--- config.mk ---
export PLATFORM = asap7
export DESIGN_NAME = mem_port_arbiter
export DESIGN_NICKNAME = d
export VERILOG_FILES = /design/src/rtl/riscv_mem_pkg.sv /design/src/rtl/mem_arb_pick.sv /design/src/rtl/mem_port_arbiter.sv
export SDC_FILE = /design/constraint.sdc
export NUM_CORES = 1
export LEC_CHECK = 0
export BUFFER_PORTS_ARGS = -buffer_cell BUFx3_ASAP7_75t_R
export CAP_MARGIN = 20
export CELL_PAD_IN_SITES_DETAIL_PLACEMENT = 1
export CELL_PAD_IN_SITES_GLOBAL_PLACEMENT = 2
export CORE_ASPECT_RATIO = 1.75
export CORE_MARGIN = 1.5
export CORE_UTILIZATION = 29
export CORNER = WC
export CTS_CLUSTER_DIAMETER = 50
export DETAILED_ROUTE_END_ITERATION = 12
export PLACE_DENSITY_LB_ADDON = 0.1
export SLEW_MARGIN = 25
export SYNTH_ARGS = -nofsm -noshare
export SYNTH_HDL_FRONTEND = slang
export SYNTH_SLANG_ARGS = --single-unit
--- constraint.sdc ---
# times in ps, capacitances in fF
create_clock -name i_clk -period 355 [get_ports i_clk]
set_clock_uncertainty 10 [all_clocks]
set_input_delay 71 -clock i_clk [delete_from_list [all_inputs] [get_ports i_clk]]
set_output_delay 71 -clock i_clk [all_outputs]
set_load 5 [all_outputs]
--- src/rtl/riscv_mem_pkg.sv ---
// ----------------------------------------------------------------------------
// riscv_mem_pkg
// Shared types and constants for the unified-memory port arbiter:
//   - state_e     : arbiter FSM states (IDLE, ISSUE, WAIT, RESP)
//   - OWN_IF/OWN_D: owner encoding of the in-flight transaction
//   - DEF_*       : default widths / timing
//   - bits_for()  : register width needed to hold a value (minimum 1)
// ----------------------------------------------------------------------------
package riscv_mem_pkg;

    localparam int DEF_ADDR_W       = 32;
    localparam int DEF_DATA_W       = 32;
    localparam int DEF_MEM_LATENCY  = 2;
    localparam int DEF_MAX_D_STREAK = 4;

    typedef enum logic [1:0] {
        IDLE  = 2'd0,
        ISSUE = 2'd1,
        WAIT  = 2'd2,
        RESP  = 2'd3
    } state_e;

    localparam logic OWN_IF = 1'b0;
    localparam logic OWN_D  = 1'b1;

    // Number of bits needed to represent v (always at least 1).
    function automatic int bits_for(input int v);
        int n;
        n = 1;
        while (n < 31 && (1 << n) <= v) n++;
        return n;
    endfunction

endpackage

--- src/rtl/mem_arb_pick.sv ---
// ----------------------------------------------------------------------------
// mem_arb_pick
// Combinational winner selection between the data (D) and fetch (IF)
// requesters. D wins unless IF is waiting and D has already used up its
// streak allowance, in which case IF is forced through.
// Ports:
//   i_d_req, i_if_req : raw requests
//   i_streak          : consecutive D grants taken while IF was pending
//   o_grant_d/o_grant_if : one-hot (or none) grant
// ----------------------------------------------------------------------------
module mem_arb_pick
    import riscv_mem_pkg::*;
#(
    parameter int MAX_D_STREAK = DEF_MAX_D_STREAK,
    parameter int SW           = 3
) (
    input  logic          i_d_req,
    input  logic          i_if_req,
    input  logic [SW-1:0] i_streak,
    output logic          o_grant_d,
    output logic          o_grant_if
);

    logic w_if_starved;

    assign w_if_starved = i_if_req && (i_streak == SW'(MAX_D_STREAK));
    assign o_grant_d    = i_d_req && !w_if_starved;
    assign o_grant_if   = i_if_req && !o_grant_d;

endmodule

--- src/rtl/mem_port_arbiter.sv ---
// ----------------------------------------------------------------------------
// mem_port_arbiter
// Shares one single-ported, fixed-latency memory between the instruction
// fetch (IF) and load/store (D) requesters. One transaction in flight at a
// time: accept in IDLE, strobe mem_en in ISSUE, count the memory latency in
// WAIT, pulse the owner's rvalid in RESP.
// Ports:
//   i_clk, i_rst (async, active low)
//   IF side : i_if_req, i_if_addr, o_if_ready, o_if_rvalid, o_if_rdata
//   D side  : i_d_req, i_d_we, i_d_addr, i_d_wdata, i_d_be,
//             o_d_ready, o_d_rvalid, o_d_rdata
//   Memory  : o_mem_en, o_mem_we, o_mem_addr, o_mem_wdata, o_mem_be,
//             i_mem_rdata
//   o_busy  : a transaction is in flight
// ----------------------------------------------------------------------------
module mem_port_arbiter
    import riscv_mem_pkg::*;
#(
    parameter int ADDR_W       = DEF_ADDR_W,
    parameter int DATA_W       = DEF_DATA_W,
    parameter int MEM_LATENCY  = DEF_MEM_LATENCY,
    parameter int MAX_D_STREAK = DEF_MAX_D_STREAK
) (
    input  logic                i_clk,
    input  logic                i_rst,

    input  logic                i_if_req,
    input  logic [ADDR_W-1:0]   i_if_addr,
    output logic                o_if_ready,
    output logic                o_if_rvalid,
    output logic [DATA_W-1:0]   o_if_rdata,

    input  logic                i_d_req,
    input  logic                i_d_we,
    input  logic [ADDR_W-1:0]   i_d_addr,
    input  logic [DATA_W-1:0]   i_d_wdata,
    input  logic [DATA_W/8-1:0] i_d_be,
    output logic                o_d_ready,
    output logic                o_d_rvalid,
    output logic [DATA_W-1:0]   o_d_rdata,

    output logic                o_mem_en,
    output logic                o_mem_we,
    output logic [ADDR_W-1:0]   o_mem_addr,
    output logic [DATA_W-1:0]   o_mem_wdata,
    output logic [DATA_W/8-1:0] o_mem_be,
    input  logic [DATA_W-1:0]   i_mem_rdata,

    output logic                o_busy
);

    localparam int BE_W = DATA_W / 8;
    localparam int CW   = bits_for(MEM_LATENCY - 1);
    localparam int SW   = bits_for(MAX_D_STREAK);

    state_e              r_state;
    state_e              w_state_nxt;
    logic [CW-1:0]       r_cnt;
    logic [SW-1:0]       r_streak;

    logic                r_owner;
    logic                r_we;
    logic [ADDR_W-1:0]   r_addr;
    logic [DATA_W-1:0]   r_wdata;
    logic [BE_W-1:0]     r_be;
    logic [DATA_W-1:0]   r_if_rdata;
    logic [DATA_W-1:0]   r_d_rdata;

    logic                w_idle;
    logic                w_grant_d;
    logic                w_grant_if;
    logic                w_acc_d;
    logic                w_acc_if;
    logic                w_last_wait;

    assign w_idle      = (r_state == IDLE);
    assign w_last_wait = (r_state == WAIT) && (r_cnt == '0);

    mem_arb_pick #(
        .MAX_D_STREAK (MAX_D_STREAK),
        .SW           (SW)
    ) u_pick (
        .i_d_req    (i_d_req),
        .i_if_req   (i_if_req),
        .i_streak   (r_streak),
        .o_grant_d  (w_grant_d),
        .o_grant_if (w_grant_if)
    );

    // Grants are only visible in IDLE; requests at any other time are dropped.
    assign w_acc_d  = w_idle && w_grant_d;
    assign w_acc_if = w_idle && w_grant_if;

    // ------------------------------------------------------------------
    // FSM: next state and state-decoded outputs
    // ------------------------------------------------------------------
    always_comb begin
        w_state_nxt = r_state;
        o_if_ready  = 1'b0;
        o_d_ready   = 1'b0;
        o_mem_en    = 1'b0;
        o_if_rvalid = 1'b0;
        o_d_rvalid  = 1'b0;
        o_busy      = 1'b1;
        case (r_state)
            IDLE: begin
                o_busy     = 1'b0;
                o_if_ready = w_grant_if;
                o_d_ready  = w_grant_d;
                if (w_acc_d || w_acc_if) w_state_nxt = ISSUE;
            end
            ISSUE: begin
                o_mem_en    = 1'b1;
                w_state_nxt = WAIT;
            end
            WAIT: begin
                if (r_cnt == '0) w_state_nxt = RESP;
            end
            RESP: begin
                o_if_rvalid = (r_owner == OWN_IF);
                o_d_rvalid  = (r_owner == OWN_D);
                w_state_nxt = IDLE;
            end
            default: w_state_nxt = IDLE;
        endcase
    end

    always_ff @(posedge i_clk or negedge i_rst) begin
        if (!i_rst) begin
            r_state <= IDLE;
        end else begin
            r_state <= w_state_nxt;
        end
    end

    // ------------------------------------------------------------------
    // Latency counter: loaded in ISSUE so WAIT lasts exactly MEM_LATENCY
    // cycles, ending on the cycle mem_rdata is valid.
    // ------------------------------------------------------------------
    always_ff @(posedge i_clk or negedge i_rst) begin
        if (!i_rst) begin
            r_cnt <= '0;
        end else if (r_state == ISSUE) begin
            r_cnt <= CW'(MEM_LATENCY - 1);
        end else if (r_state == WAIT && r_cnt != '0) begin
            r_cnt <= r_cnt - 1'b1;
        end
    end

    // ------------------------------------------------------------------
    // D streak: only meaningful while IF is waiting, so a D grant with no
    // fetch pending restarts it rather than counting toward starvation.
    // ------------------------------------------------------------------
    always_ff @(posedge i_clk or negedge i_rst) begin
        if (!i_rst) begin
            r_streak <= '0;
        end else if (w_acc_if) begin
            r_streak <= '0;
        end else if (w_acc_d) begin
            if (!i_if_req) begin
                r_streak <= '0;
            end else if (r_streak != SW'(MAX_D_STREAK)) begin
                r_streak <= r_streak + 1'b1;
            end
        end
    end

    // ------------------------------------------------------------------
    // Request capture: requester inputs are not looked at after accept.
    // ------------------------------------------------------------------
    always_ff @(posedge i_clk or negedge i_rst) begin
        if (!i_rst) begin
            r_owner <= OWN_IF;
            r_we    <= 1'b0;
            r_addr  <= '0;
            r_wdata <= '0;
            r_be    <= '0;
        end else if (w_acc_d) begin
            r_owner <= OWN_D;
            r_we    <= i_d_we;
            r_addr  <= i_d_addr;
            r_wdata <= i_d_wdata;
            r_be    <= i_d_be;
        end else if (w_acc_if) begin
            r_owner <= OWN_IF;
            r_we    <= 1'b0;
            r_addr  <= i_if_addr;
            r_be    <= '1;
        end
    end

    // ------------------------------------------------------------------
    // Read data capture on the last WAIT cycle; stores leave d_rdata alone.
    // ------------------------------------------------------------------
    always_ff @(posedge i_clk or negedge i_rst) begin
        if (!i_rst) begin
            r_if_rdata <= '0;
            r_d_rdata  <= '0;
        end else if (w_last_wait) begin
            if (r_owner == OWN_IF) begin
                r_if_rdata <= i_mem_rdata;
            end else if (!r_we) begin
                r_d_rdata <= i_mem_rdata;
            end
        end
    end

    assign o_mem_we    = r_we;
    assign o_mem_addr  = r_addr;
    assign o_mem_wdata = r_wdata;
    assign o_mem_be    = r_be;
    assign o_if_rdata  = r_if_rdata;
    assign o_d_rdata   = r_d_rdata;

endmodule

==> flow_summary_export.csv, run 1 <==
group,metric,value,unit
cts,cts.sinks,140,
min_path,hold_class,"in -> reg",
critical_path,reg2reg_slack,-58,ps
routing,wire_per_inst,2.015,um
logic_synthesis,synth_xor_area_share,0.1651,%
routing,wl_m4,394,um
cts,cts.clk_slew.worst_paths,18,ps
power,peakVddDrop,0.004685,V
power,powerDensity,16580,nW/um2
logic_synthesis,yosys-top-cells-area,"DFFASRHQNx1 (55%), INVx1 (9.3%), AO21x1 (8.9%), NOR2x1 (5.8%), AOI22x1 (4.8%)",
logic_synthesis,synthDistinctLibCells,31,
sta,min_period_over_period,131.4,%
power,p_leak,2092,nW
critical_path,startpoint_type,"flip-flop",
floorplanning,die_y,27.21,um
floorplanning,die_area,458.0,um2
global_routing,busiest_layer,"M2",
critical_path,r2r_end,"o_mem_addr[1]",
global_routing,grt_pass1_vias,8573,
floorplanning,core.rowCount,89,
logic_synthesis,yosys.area.top_type,"DFFASRHQNx1",
critical_path,startpoint,"r_streak[0]",
sta,worst_pin_slew,145.1,ps
logic_synthesis,synthSimpleGateAreaFrac,10.63,%
power,sw_frac_of_total,38.22,%
power,pwr-share-clk,17.2,%
sta,period_minus_slack,466.3,ps
final_layout,num_antenna_cells,0,
global_routing,use_m2,16.39,%
sta,report.final.slew_viol_count,0,
logic_synthesis,synth_area,97.12,um2
critical_path,worstPathArrival,385,ps
sta,setup_viol,134,
final_layout,nNetsFinal,1601,
routing,via_per_inst,5.428,
global_routing,grt_max_degree,43,
critical_path,critical_path_class,"reg -> out",
power,p_sw,1.101,mW
floorplanning,io_pins,276,
job,max-cap-violations,0,
logic_synthesis,synth_compound_area_share,19.86,%
global_routing,globalRoutem4Util,4.835,%
cts,cts_inserted_buffers,17,
cts,cts_buffer_depth,2,
cts,cts_tree,"done",
power,pwr-share-seq,24.7,%
logic_synthesis,synth-adder-area-share,0.1351,%
logic_synthesis,synth_top_area_share,54.65,%
power,p_int,1.777,mW
logic_synthesis,ys_seq_area_share,54.65,%
place,io_buffers,275,
sta,rsz0062_at_grt,"yes",
critical_path,worstSetupEndpointType,"primary output",
logic_synthesis,synth_comb_area_leader,"compound AO/OA/AOI/OAI gates",
logic_synthesis,avgSynthCellArea,0.1420,um2
sta,finalWorstSetupSlack,-111.3,ps
power,combPwrFrac,58.1,%
critical_path,cp-endpoint,"o_if_ready",
final_layout,multi_input_area,31.06,um2
cts,htree_levels,4,
routing,drc,0,
global_routing,use_m3,16.00,%
routing,drt_wl_total,3.335,mm
floorplanning,initial_utilization,29.35,%
logic_synthesis,ys_warn_count,1,
floorplanning,core_region_area,330.9,um2
global_routing,grt_pass1_wl,4.680,mm
global_routing,track_usage,8.194,%
sta,fmax,2144,MHz
global_routing,overflow,0,
outcome,status,"finished with violations",
routing,drt_first_pass_iters,4,
critical_path,reg2reg_from,"r_streak[0]",
logic_synthesis,syn_inst,684,
final_layout,n_fill_cell,2445,
final_layout,drive_above_1_share,51.52,%
min_path,min_from,"i_if_addr[11]",
cts,insertion_delay,114,ps
critical_path,worstPathRequired,274,ps
final_layout,area_growth,78.91,%
sta,hold_viol_final,0,
routing,drt_iter0_drc,130,
sta,worst_hold_slack,1.957,ps
place,gp_congestion,0.5440,
critical_path,path_max_fanout,3,
routing,m2_length,1.166,mm
floorplanning,chipWidth,16.83,um
sta,finalSetupTns,-4413,ps
place,dp_hpwl,2.181,mm
routing,dr_wl_m3,1.605,mm
critical_path,r2r_cells,8,
logic_synthesis,synth_seq_cells,140,
outcome,violations,"negative setup slack",
final_layout,area.sequential,53.07,um2
cts,cts-root-buf,"BUFx8",
routing,vias,8984,
sta,relSlewSlack,54.66,%
routing,ant_nets,0,
power by group through the flow:
stage / sequential (mW) / clock [mW] / combinational [mW]
2_1_floorplan: 0.728 / 0 / 0.877
3_3_place_gp: 0.738 / 0 / 1.25
3_5_place_dp: 0.740 / 0 / 1.26
4_1_cts: 0.710 / 0.504 / 1.50
5_1_grt: 0.721 / 0.516 / 1.75
6_report: 0.710 / 0.496 / 1.67
per-stage QoR:
step	utilization [%]	total power [mW]	cell area, um2	setup WS (ps)	instances
floorplan	-	1.605	103.8	-19.29	823
global placement	40.26	1.992	133.2	-12.57	1283
detailed placement	40.26	1.998	133.2	-15.14	1283
CTS	48.90	2.715	161.8	-117.0	1569
global route	52.51	2.985	173.8	-125.0	1655
finish	52.51	2.880	173.8	-111.3	1655
timing repair:
item	in CTS	in global routing
setup buffers	106	62
hold endpoints to repair	176	13
pin swaps	10	33
hold buffers	146	10
setup endpoints to repair	193	262
gates cloned	2	17
final cells by class:
class,count,share of cell area (%)
Clock buffer,26,3.969
Tie cell,140,3.524
Tap cell,178,2.987
Clock inverter,6,0.3105
Timing Repair Buffer,664,35.44
Sequential cell,140,30.54
Multi-Input combinational cell,293,17.87
Inverter,208,5.354
synthesized netlist by cell type, drive strengths merged:
master and instances:
INV 208, DFFASRHQN 140, AO21 99, NOR2 64
BUF 43, AND3 34, AO22 32, AOI22 32
NAND2 9, AO32 5, AND2 4, OA21 4
OR3 2, AND4 1, AND5 1, MAJ 1
OA31 1, OAI21 1, OR4 1, TIEHI 1
XOR2 1
placed cells by master, fill, tap and decap left out, types with 2 or more instances in the layout:
| master | instances |
|---|---|
| AND2x4 | 4 |
| AND3x1 | 34 |
| AO21x1 | 99 |
| AO22x2 | 31 |
| AO32x1 | 4 |
| AOI22x1 | 32 |
| BUFx10 | 5 |
| BUFx12f | 32 |
| BUFx16f | 16 |
| BUFx2 | 314 |
| BUFx3 | 275 |
| BUFx4f | 4 |
| BUFx5 | 2 |
| BUFx6f | 37 |
| BUFx8 | 5 |
| DFFASRHQNx1 | 140 |
| INVx1 | 202 |
| INVx2 | 3 |
| INVx3 | 3 |
| INVx4 | 4 |
| NAND2x1 | 5 |
| NAND2x2 | 4 |
| NOR2x1 | 53 |
| NOR2x2 | 11 |
| OA21x2 | 4 |
| OAI21x1 | 2 |
| OR3x1 | 2 |
| TIEHIx1 | 140 |
logic make-up after synthesis:
group / after synthesis
flip-flops: 140
AND/OR/NAND/NOR: 116
XOR/XNOR: 1
AO/OA/AOI/OAI: 174
other: 1
adder cells (fa/ha/maj): 1
buffers and inverters: 251
routing by layer:
metal / share of wire [%] / vias to the layer above
M1: - / 3526
M2: 35 / 4819
M3: 48 / 503
M4: 12 / 133
M5: 5.0 / 3
M6: 0.060 / 0
M7: 0 / -
registers in the layout (all words and copies together) (netlist names):
register,flops
o_d_rdata,32
o_if_rdata,32
o_mem_addr,32
o_mem_wdata,32
o_mem_be,4
r_streak,3
r_state,2
o_mem_we,1
r_cnt,1
r_owner,1
critical path, cell delays in order, from the launching register on:
cell	delay, ps
DFFASRHQNx1	106
AND2x4	42
AO32x2	58
AND2x4	35
BUFx6f	29
how the worst min path moves through the flow:
stage | end | slack [ps] | cells past startpoint
global route | o_d_rdata[25] | 0.1 | 3
finish | o_mem_addr[11] | 2 | 4
global placement | o_mem_addr[19] | 73 | 1
floorplan | o_d_rdata[0] | 33 | 0
CTS | o_d_rdata[30] | 0.2 | 3
detailed placement | o_mem_addr[2] | 73 | 1
(Power assumes the default switching activity.)
==> run 2: changes to the inputs <==
==> constraint.sdc (replaced) <==
# times in ps, capacitances in fF
create_clock -name i_clk -period 355 [get_ports i_clk]
set_clock_uncertainty 10 [all_clocks]
set_input_delay 17.75 -clock i_clk [delete_from_list [all_inputs] [get_ports i_clk]]
set_output_delay 17.75 -clock i_clk [all_outputs]
set_load 2 [all_outputs]
==> run 2 against run 1 <==
Against the previous run:
- the run still ends with negative setup slack unresolved
- worst setup slack better by 42 ps
- register-to-register slack worse by 4 ps
- hold slack got worse by 0.11 ps
- non-clock buffer count is 92 higher
- fmax rose by 9.9%
- via count up 6.3%
- global-route usage up 0.21 points
- clock power decreased by 7.5%
- final cell count rose by 5.4%
- utilization increased by 1.9 points
- largest power group unchanged
- first-iteration DRC count down 13%
==> flow_summary_export.csv, run 2 (synthesized netlist as in run 1, its figures left out) <==
group,metric,value,unit
critical_path,worstPathArrival,396,ps
floorplanning,die_y,27.21,um
outcome,violations,"negative setup slack",
floorplanning,io_pins,276,
floorplanning,initial_utilization,29.35,%
sta,hold_viol_final,0,
routing,wire_per_inst,2.026,um
critical_path,reg2reg_slack,-62,ps
critical_path,worstSetupEndpointType,"primary output",
global_routing,overflow,0,
sta,setup_viol,140,
cts,cts.clk_slew.worst_paths,18,ps
final_layout,area_growth,85.36,%
routing,drc,0,
job,max-cap-violations,0,
critical_path,cpPeakStageDelay,106,ps
global_routing,grt_pass1_wl,4.778,mm
final_layout,fin_util,54.40,%
critical_path,r2r_cells,8,
floorplanning,chipWidth,16.83,um
power,p_leak,2124,nW
floorplanning,die_area,458.0,um2
critical_path,crit_chain,"AND2x4 -> AO32x2 -> BUFx6f -> AND2x4 -> BUFx6f",
routing,drt_wl_total,3.536,mm
final_layout,nNetsFinal,1692,
routing,via_per_inst,5.474,
routing,drt_first_pass_iters,4,
cts,cts-root-buf,"BUFx8",
min_path,hold_class,"in -> reg",
global_routing,grt_max_degree,39,
cts,cts_buffer_depth,2,
critical_path,critical_path_class,"reg -> out",
min_path,min_from,"i_if_addr[28]",
power,peakVddDrop,0.004367,V
final_layout,final_common_cell,"BUFx2",
sta,relSlewSlack,56.08,%
min_path,worstHoldPathCells,6,
final_layout,drive_above_1_share,55.97,%
outcome,status,"finished with violations",
cts,cts.sinks,140,
sta,worst_pin_slew,140.5,ps
final_layout,num_antenna_cells,0,
critical_path,reg2reg_from,"r_streak[0]",
routing,ant_nets,0,
critical_path,path_max_fanout,3,
sta,fmax,2358,MHz
place,pre_cts_ws,-4.684,ps
routing,vias,9553,
place,gp_congestion,0.5416,
place,io_buffers,275,
critical_path,crit_slowest_cell,"DFFASRHQNx1",
cts,cts_tree,"done",
floorplanning,core.rowCount,89,
global_routing,track_usage,8.399,%
critical_path,startpoint_type,"flip-flop",
sta,finalWorstSetupSlack,-69.13,ps
critical_path,r2r_end,"o_mem_wdata[13]",
sta,period_minus_slack,424.1,ps
sta,report.final.slew_viol_count,0,
sta,min_period_over_period,119.5,%
cts,insertion_delay,112,ps
min_path,min_delay_worst_endpoint,"o_mem_addr[28]",
sta,rsz0062_at_grt,"yes",
cts,htree_levels,4,
place,dp_hpwl,2.145,mm
final_layout,final_cell_mix,"BUFx2 (419), BUFx3 (275), INVx1 (204)",
routing,drt_iter0_drc,113,
critical_path,worstPathRequired,327,ps
global_routing,grt_pass1_vias,8814,
cts,cts_inserted_buffers,17,
power,powerDensity,13880,nW/um2
floorplanning,core_region_area,330.9,um2
## run 2: power breakdown
part           total (mW)  internal (mW)  switching (mW)
registers           0.751          0.624           0.127
clock network       0.459          0.291           0.167
logic                1.29          0.704           0.584
## run 2: metal layers
layer  up-vias  share of wire [%]  wire length, um  global-route usage [%]
M7           -                  0                0                       0
M6           0                  0                0                       0
M5           0                4.4              157                   3.244
M4         135                 11              402                   4.904
M3         502                 50             1783                   16.92
M2        5211                 34             1192                   16.17
M1        3705                  -                -                       -
## run 2: timing repair
item                                    CTS  global route
hold endpoints to repair                277            71
cloned                                    8            10
setup buffers                            20            15
pin swaps                                21            64
hold buffers                            267           132
endpoints found under the setup margin  107           142
## run 2: worst max-delay path by stage
stage / startpoint / to / slack (ps)
after global routing: r_streak[0] / o_if_ready / -80
after global placement: r_streak[0] / o_mem_addr[2] / -4
after floorplan: r_streak[0] / o_mem_addr[10] / -6
after CTS: r_streak[0] / o_if_ready / -80
final: r_streak[0] / o_if_ready / -69
after detailed placement: r_state[0] / o_d_rdata[5] / -5
## run 2: layout make-up
type,count,area [um2]
clock buffers,23,6.080
clock inverters,8,0.7290
multi-input cells,292,32.67
tie cells,140,6.124
well taps,178,5.190
inverters,208,9.244
repair buffers,756,66.91
flip-flops and latches,140,53.07
fillers,2493,150.9
## run 2: through the flow
step | hold WS [ps] | cell area (um2) | power (mW) | setup TNS, ps | cells
detailed placement | 19.54 | 131.2 | 1.760 | -156.9 | 1267
finish | 1.851 | 180.0 | 2.499 | -6065 | 1745
global placement | 19.75 | 131.2 | 1.755 | -88.22 | 1267
global route | 0.4640 | 180.0 | 2.596 | -7324 | 1745
CTS | -56.62 | 163.6 | 2.382 | -3763 | 1592
floorplan | -20.50 | 103.3 | 1.391 | -270.5 | 823
## run 2: worst max-delay path: cells and delay by family, from the launching register on
family	cells	cell delay, ps
buffers and inverters	2	55
and+or+nand+nor	2	68
AOI/OAI and AO/OA	1	55
DFF	1	106
==> run 3: changes to the inputs <==
- MAX_ROUTING_LAYER: default -> M5
==> run 3 against run 2 <==
Against the previous run:
- the run still ends with negative setup slack unresolved
- combinational power is essentially flat
- fmax shrank 2.7%
- die area unchanged
- sequential power is essentially flat
- hold slack gained 0.16 ps
- design area grew 0.62%
- first-iteration DRC count increased by 42%
- global-route usage increased by 2.6 points
- via count grew 1.0%
- worst setup slack worse by 12 ps
- critical path depth up 1
- critical path type unchanged
==> flow_summary_export.csv, run 3 (synthesized netlist as in run 1, its figures left out) <==
group,metric,value,unit
global_routing,overflow,0,
final_layout,area_growth,86.52,%
floorplanning,initial_utilization,29.35,%
critical_path,startpoint,"r_streak[0]",
final_layout,final_common_cell,"BUFx2",
critical_path,reg2reg_from,"r_streak[0]",
global_routing,grt_max_degree,40,
critical_path,reg2reg_slack,-65,ps
routing,drt_first_pass_iters,4,
routing,m2_length,1.231,mm
cts,insertion_delay,114,ps
power,powerDensity,13850,nW/um2
critical_path,r2r_cells,8,
cts,cts.sinks,140,
routing,dr_wl_m3,1.804,mm
floorplanning,die_y,27.21,um
min_path,hold_class,"in -> reg",
critical_path,critical_path_class,"reg -> out",
sta,report.final.slew_viol_count,0,
sta,finalSetupTns,-5485,ps
final_layout,num_antenna_cells,0,
floorplanning,die_area,458.0,um2
cts,htree_levels,4,
cts,cts_tree,"done",
floorplanning,core_region_area,330.9,um2
place,placedCellCount,1267,
routing,drt_wl_total,3.560,mm
critical_path,worstPathArrival,408,ps
final_layout,final_cell_mix,"BUFx2 (425), BUFx3 (277), INVx1 (204)",
critical_path,cp-endpoint,"o_if_ready",
routing,wl_m4,376,um
cts,cts_inserted_buffers,17,
sta,period_minus_slack,435.8,ps
final_layout,fin_cells,1752,
routing,drt_iter0_drc,161,
sta,fmax,2295,MHz
critical_path,worstSetupEndpointType,"primary output",
critical_path,r2r_end,"o_mem_addr[15]",
routing,ant_nets,0,
critical_path,path_max_fanout,2,
routing,vias,9649,
cts,cts-root-buf,"BUFx8",
power,peakVddDrop,0.004099,V
cts,cts_buffer_depth,2,
final_layout,nNetsFinal,1699,
place,dp_hpwl,2.136,mm
place,gp_congestion,0.5853,
sta,setup_viol,134,
place,pre_cts_ws,-3.385,ps
outcome,violations,"negative setup slack",
critical_path,worstPathRequired,327,ps
floorplanning,chipWidth,16.83,um
outcome,status,"finished with violations",
routing,drc,0,
job,max-cap-violations,0,
sta,hold_viol_final,0,
sta,relSlewSlack,54.63,%
sta,worst_hold_slack,2.015,ps
sta,rsz0062_at_grt,"yes",
sta,min_period_over_period,122.8,%
routing,via_per_inst,5.507,
floorplanning,io_pins,276,
power,p_leak,2136,nW
cts,cts.clk_slew.worst_paths,18,ps
floorplanning,core.rowCount,89,
global_routing,grt_pass1_vias,8817,
global_routing,track_usage,11.01,%
place,io_buffers,275,
sta,worst_pin_slew,145.2,ps
final_layout,drive_above_1_share,56.35,%
critical_path,startpoint_type,"flip-flop",
final_layout,final_area,181.1,um2
sta,finalWorstSetupSlack,-80.78,ps
global_routing,grt_pass1_wl,4.805,mm
routing,wire_per_inst,2.032,um
place,postPlaceCellArea,131.2,um2
==> run 3: cell types whose count changed in the layout (fill, tap and decap cells not counted), sizes merged <==
cell,delta
CKINVDC,+1
BUF,+8
INV,-2
==> run 3: worst min-delay path by stage <==
stage,endpoint,slack [ps],depth (start not counted),from
finish,o_mem_addr[28],2,6,i_d_addr[28]
global route,o_mem_addr[28],-0.09,6,i_d_addr[28]
CTS,o_mem_addr[16],-58,4,i_d_addr[16]
detailed placement,o_if_rdata[17],21,1,i_rst
global placement,o_if_rdata[17],20,1,i_rst
floorplan,o_d_rdata[0],-20,0,i_rst
==> run 3: power breakdown <==
group	switching, mW	leakage, nW	internal, mW
logic	0.585	1650	0.696
registers	0.127	336	0.624
clock network	0.167	148	0.306
==> run 3: area by class of cell <==
cell class	count	area [um2]
Tap cell	178	5.190
Sequential cell	140	53.07
Timing Repair Buffer	763	67.45
Clock inverter	7	0.8311
Clock buffer	24	6.415
Fill cell	2490	149.8
Multi-Input combinational cell	292	32.81
Tie cell	140	6.124
Inverter	208	9.258
==> run 3: worst max-delay path, stage by stage, from the launching register on <==
cell and delay [ps]:
DFFASRHQNx1 92, BUFx3 38, AND2x4 27, AO32x2 56, BUFx6f 30, AND2x4 27
BUFx6f 25
==> run 3: through the flow <==
stage / util (%) / total power [mW]
after floorplan: - / 1.391
final: 54.74 / 2.508
after detailed placement: 39.65 / 1.760
after global placement: 39.65 / 1.755
after CTS: 49.87 / 2.400
after global routing: 54.74 / 2.607
==> run 3: per-layer routing <==
| layer | vias up | global-route usage (%) | share of wire [%] |
|---|---|---|---|
| M5 | 0 | 3.270 | 4.1 |
| M2 | 5258 | 17.19 | 35 |
| M6 | 0 | - | 0 |
| M7 | - | - | 0 |
| M1 | 3719 | - | - |
| M4 | 123 | 4.091 | 11 |
| M3 | 549 | 16.92 | 51 |
==> run 3: what timing repair did <==
| action | 4_1_cts | 5_1_grt |
|---|---|---|
| setup endpoints to repair | 107 | 142 |
| endpoints found under the hold margin | 277 | 72 |
| setup buffers | 21 | 12 |
| pin swaps | 51 | 29 |
| hold buffers | 268 | 138 |
| cloned | 10 | 10 |
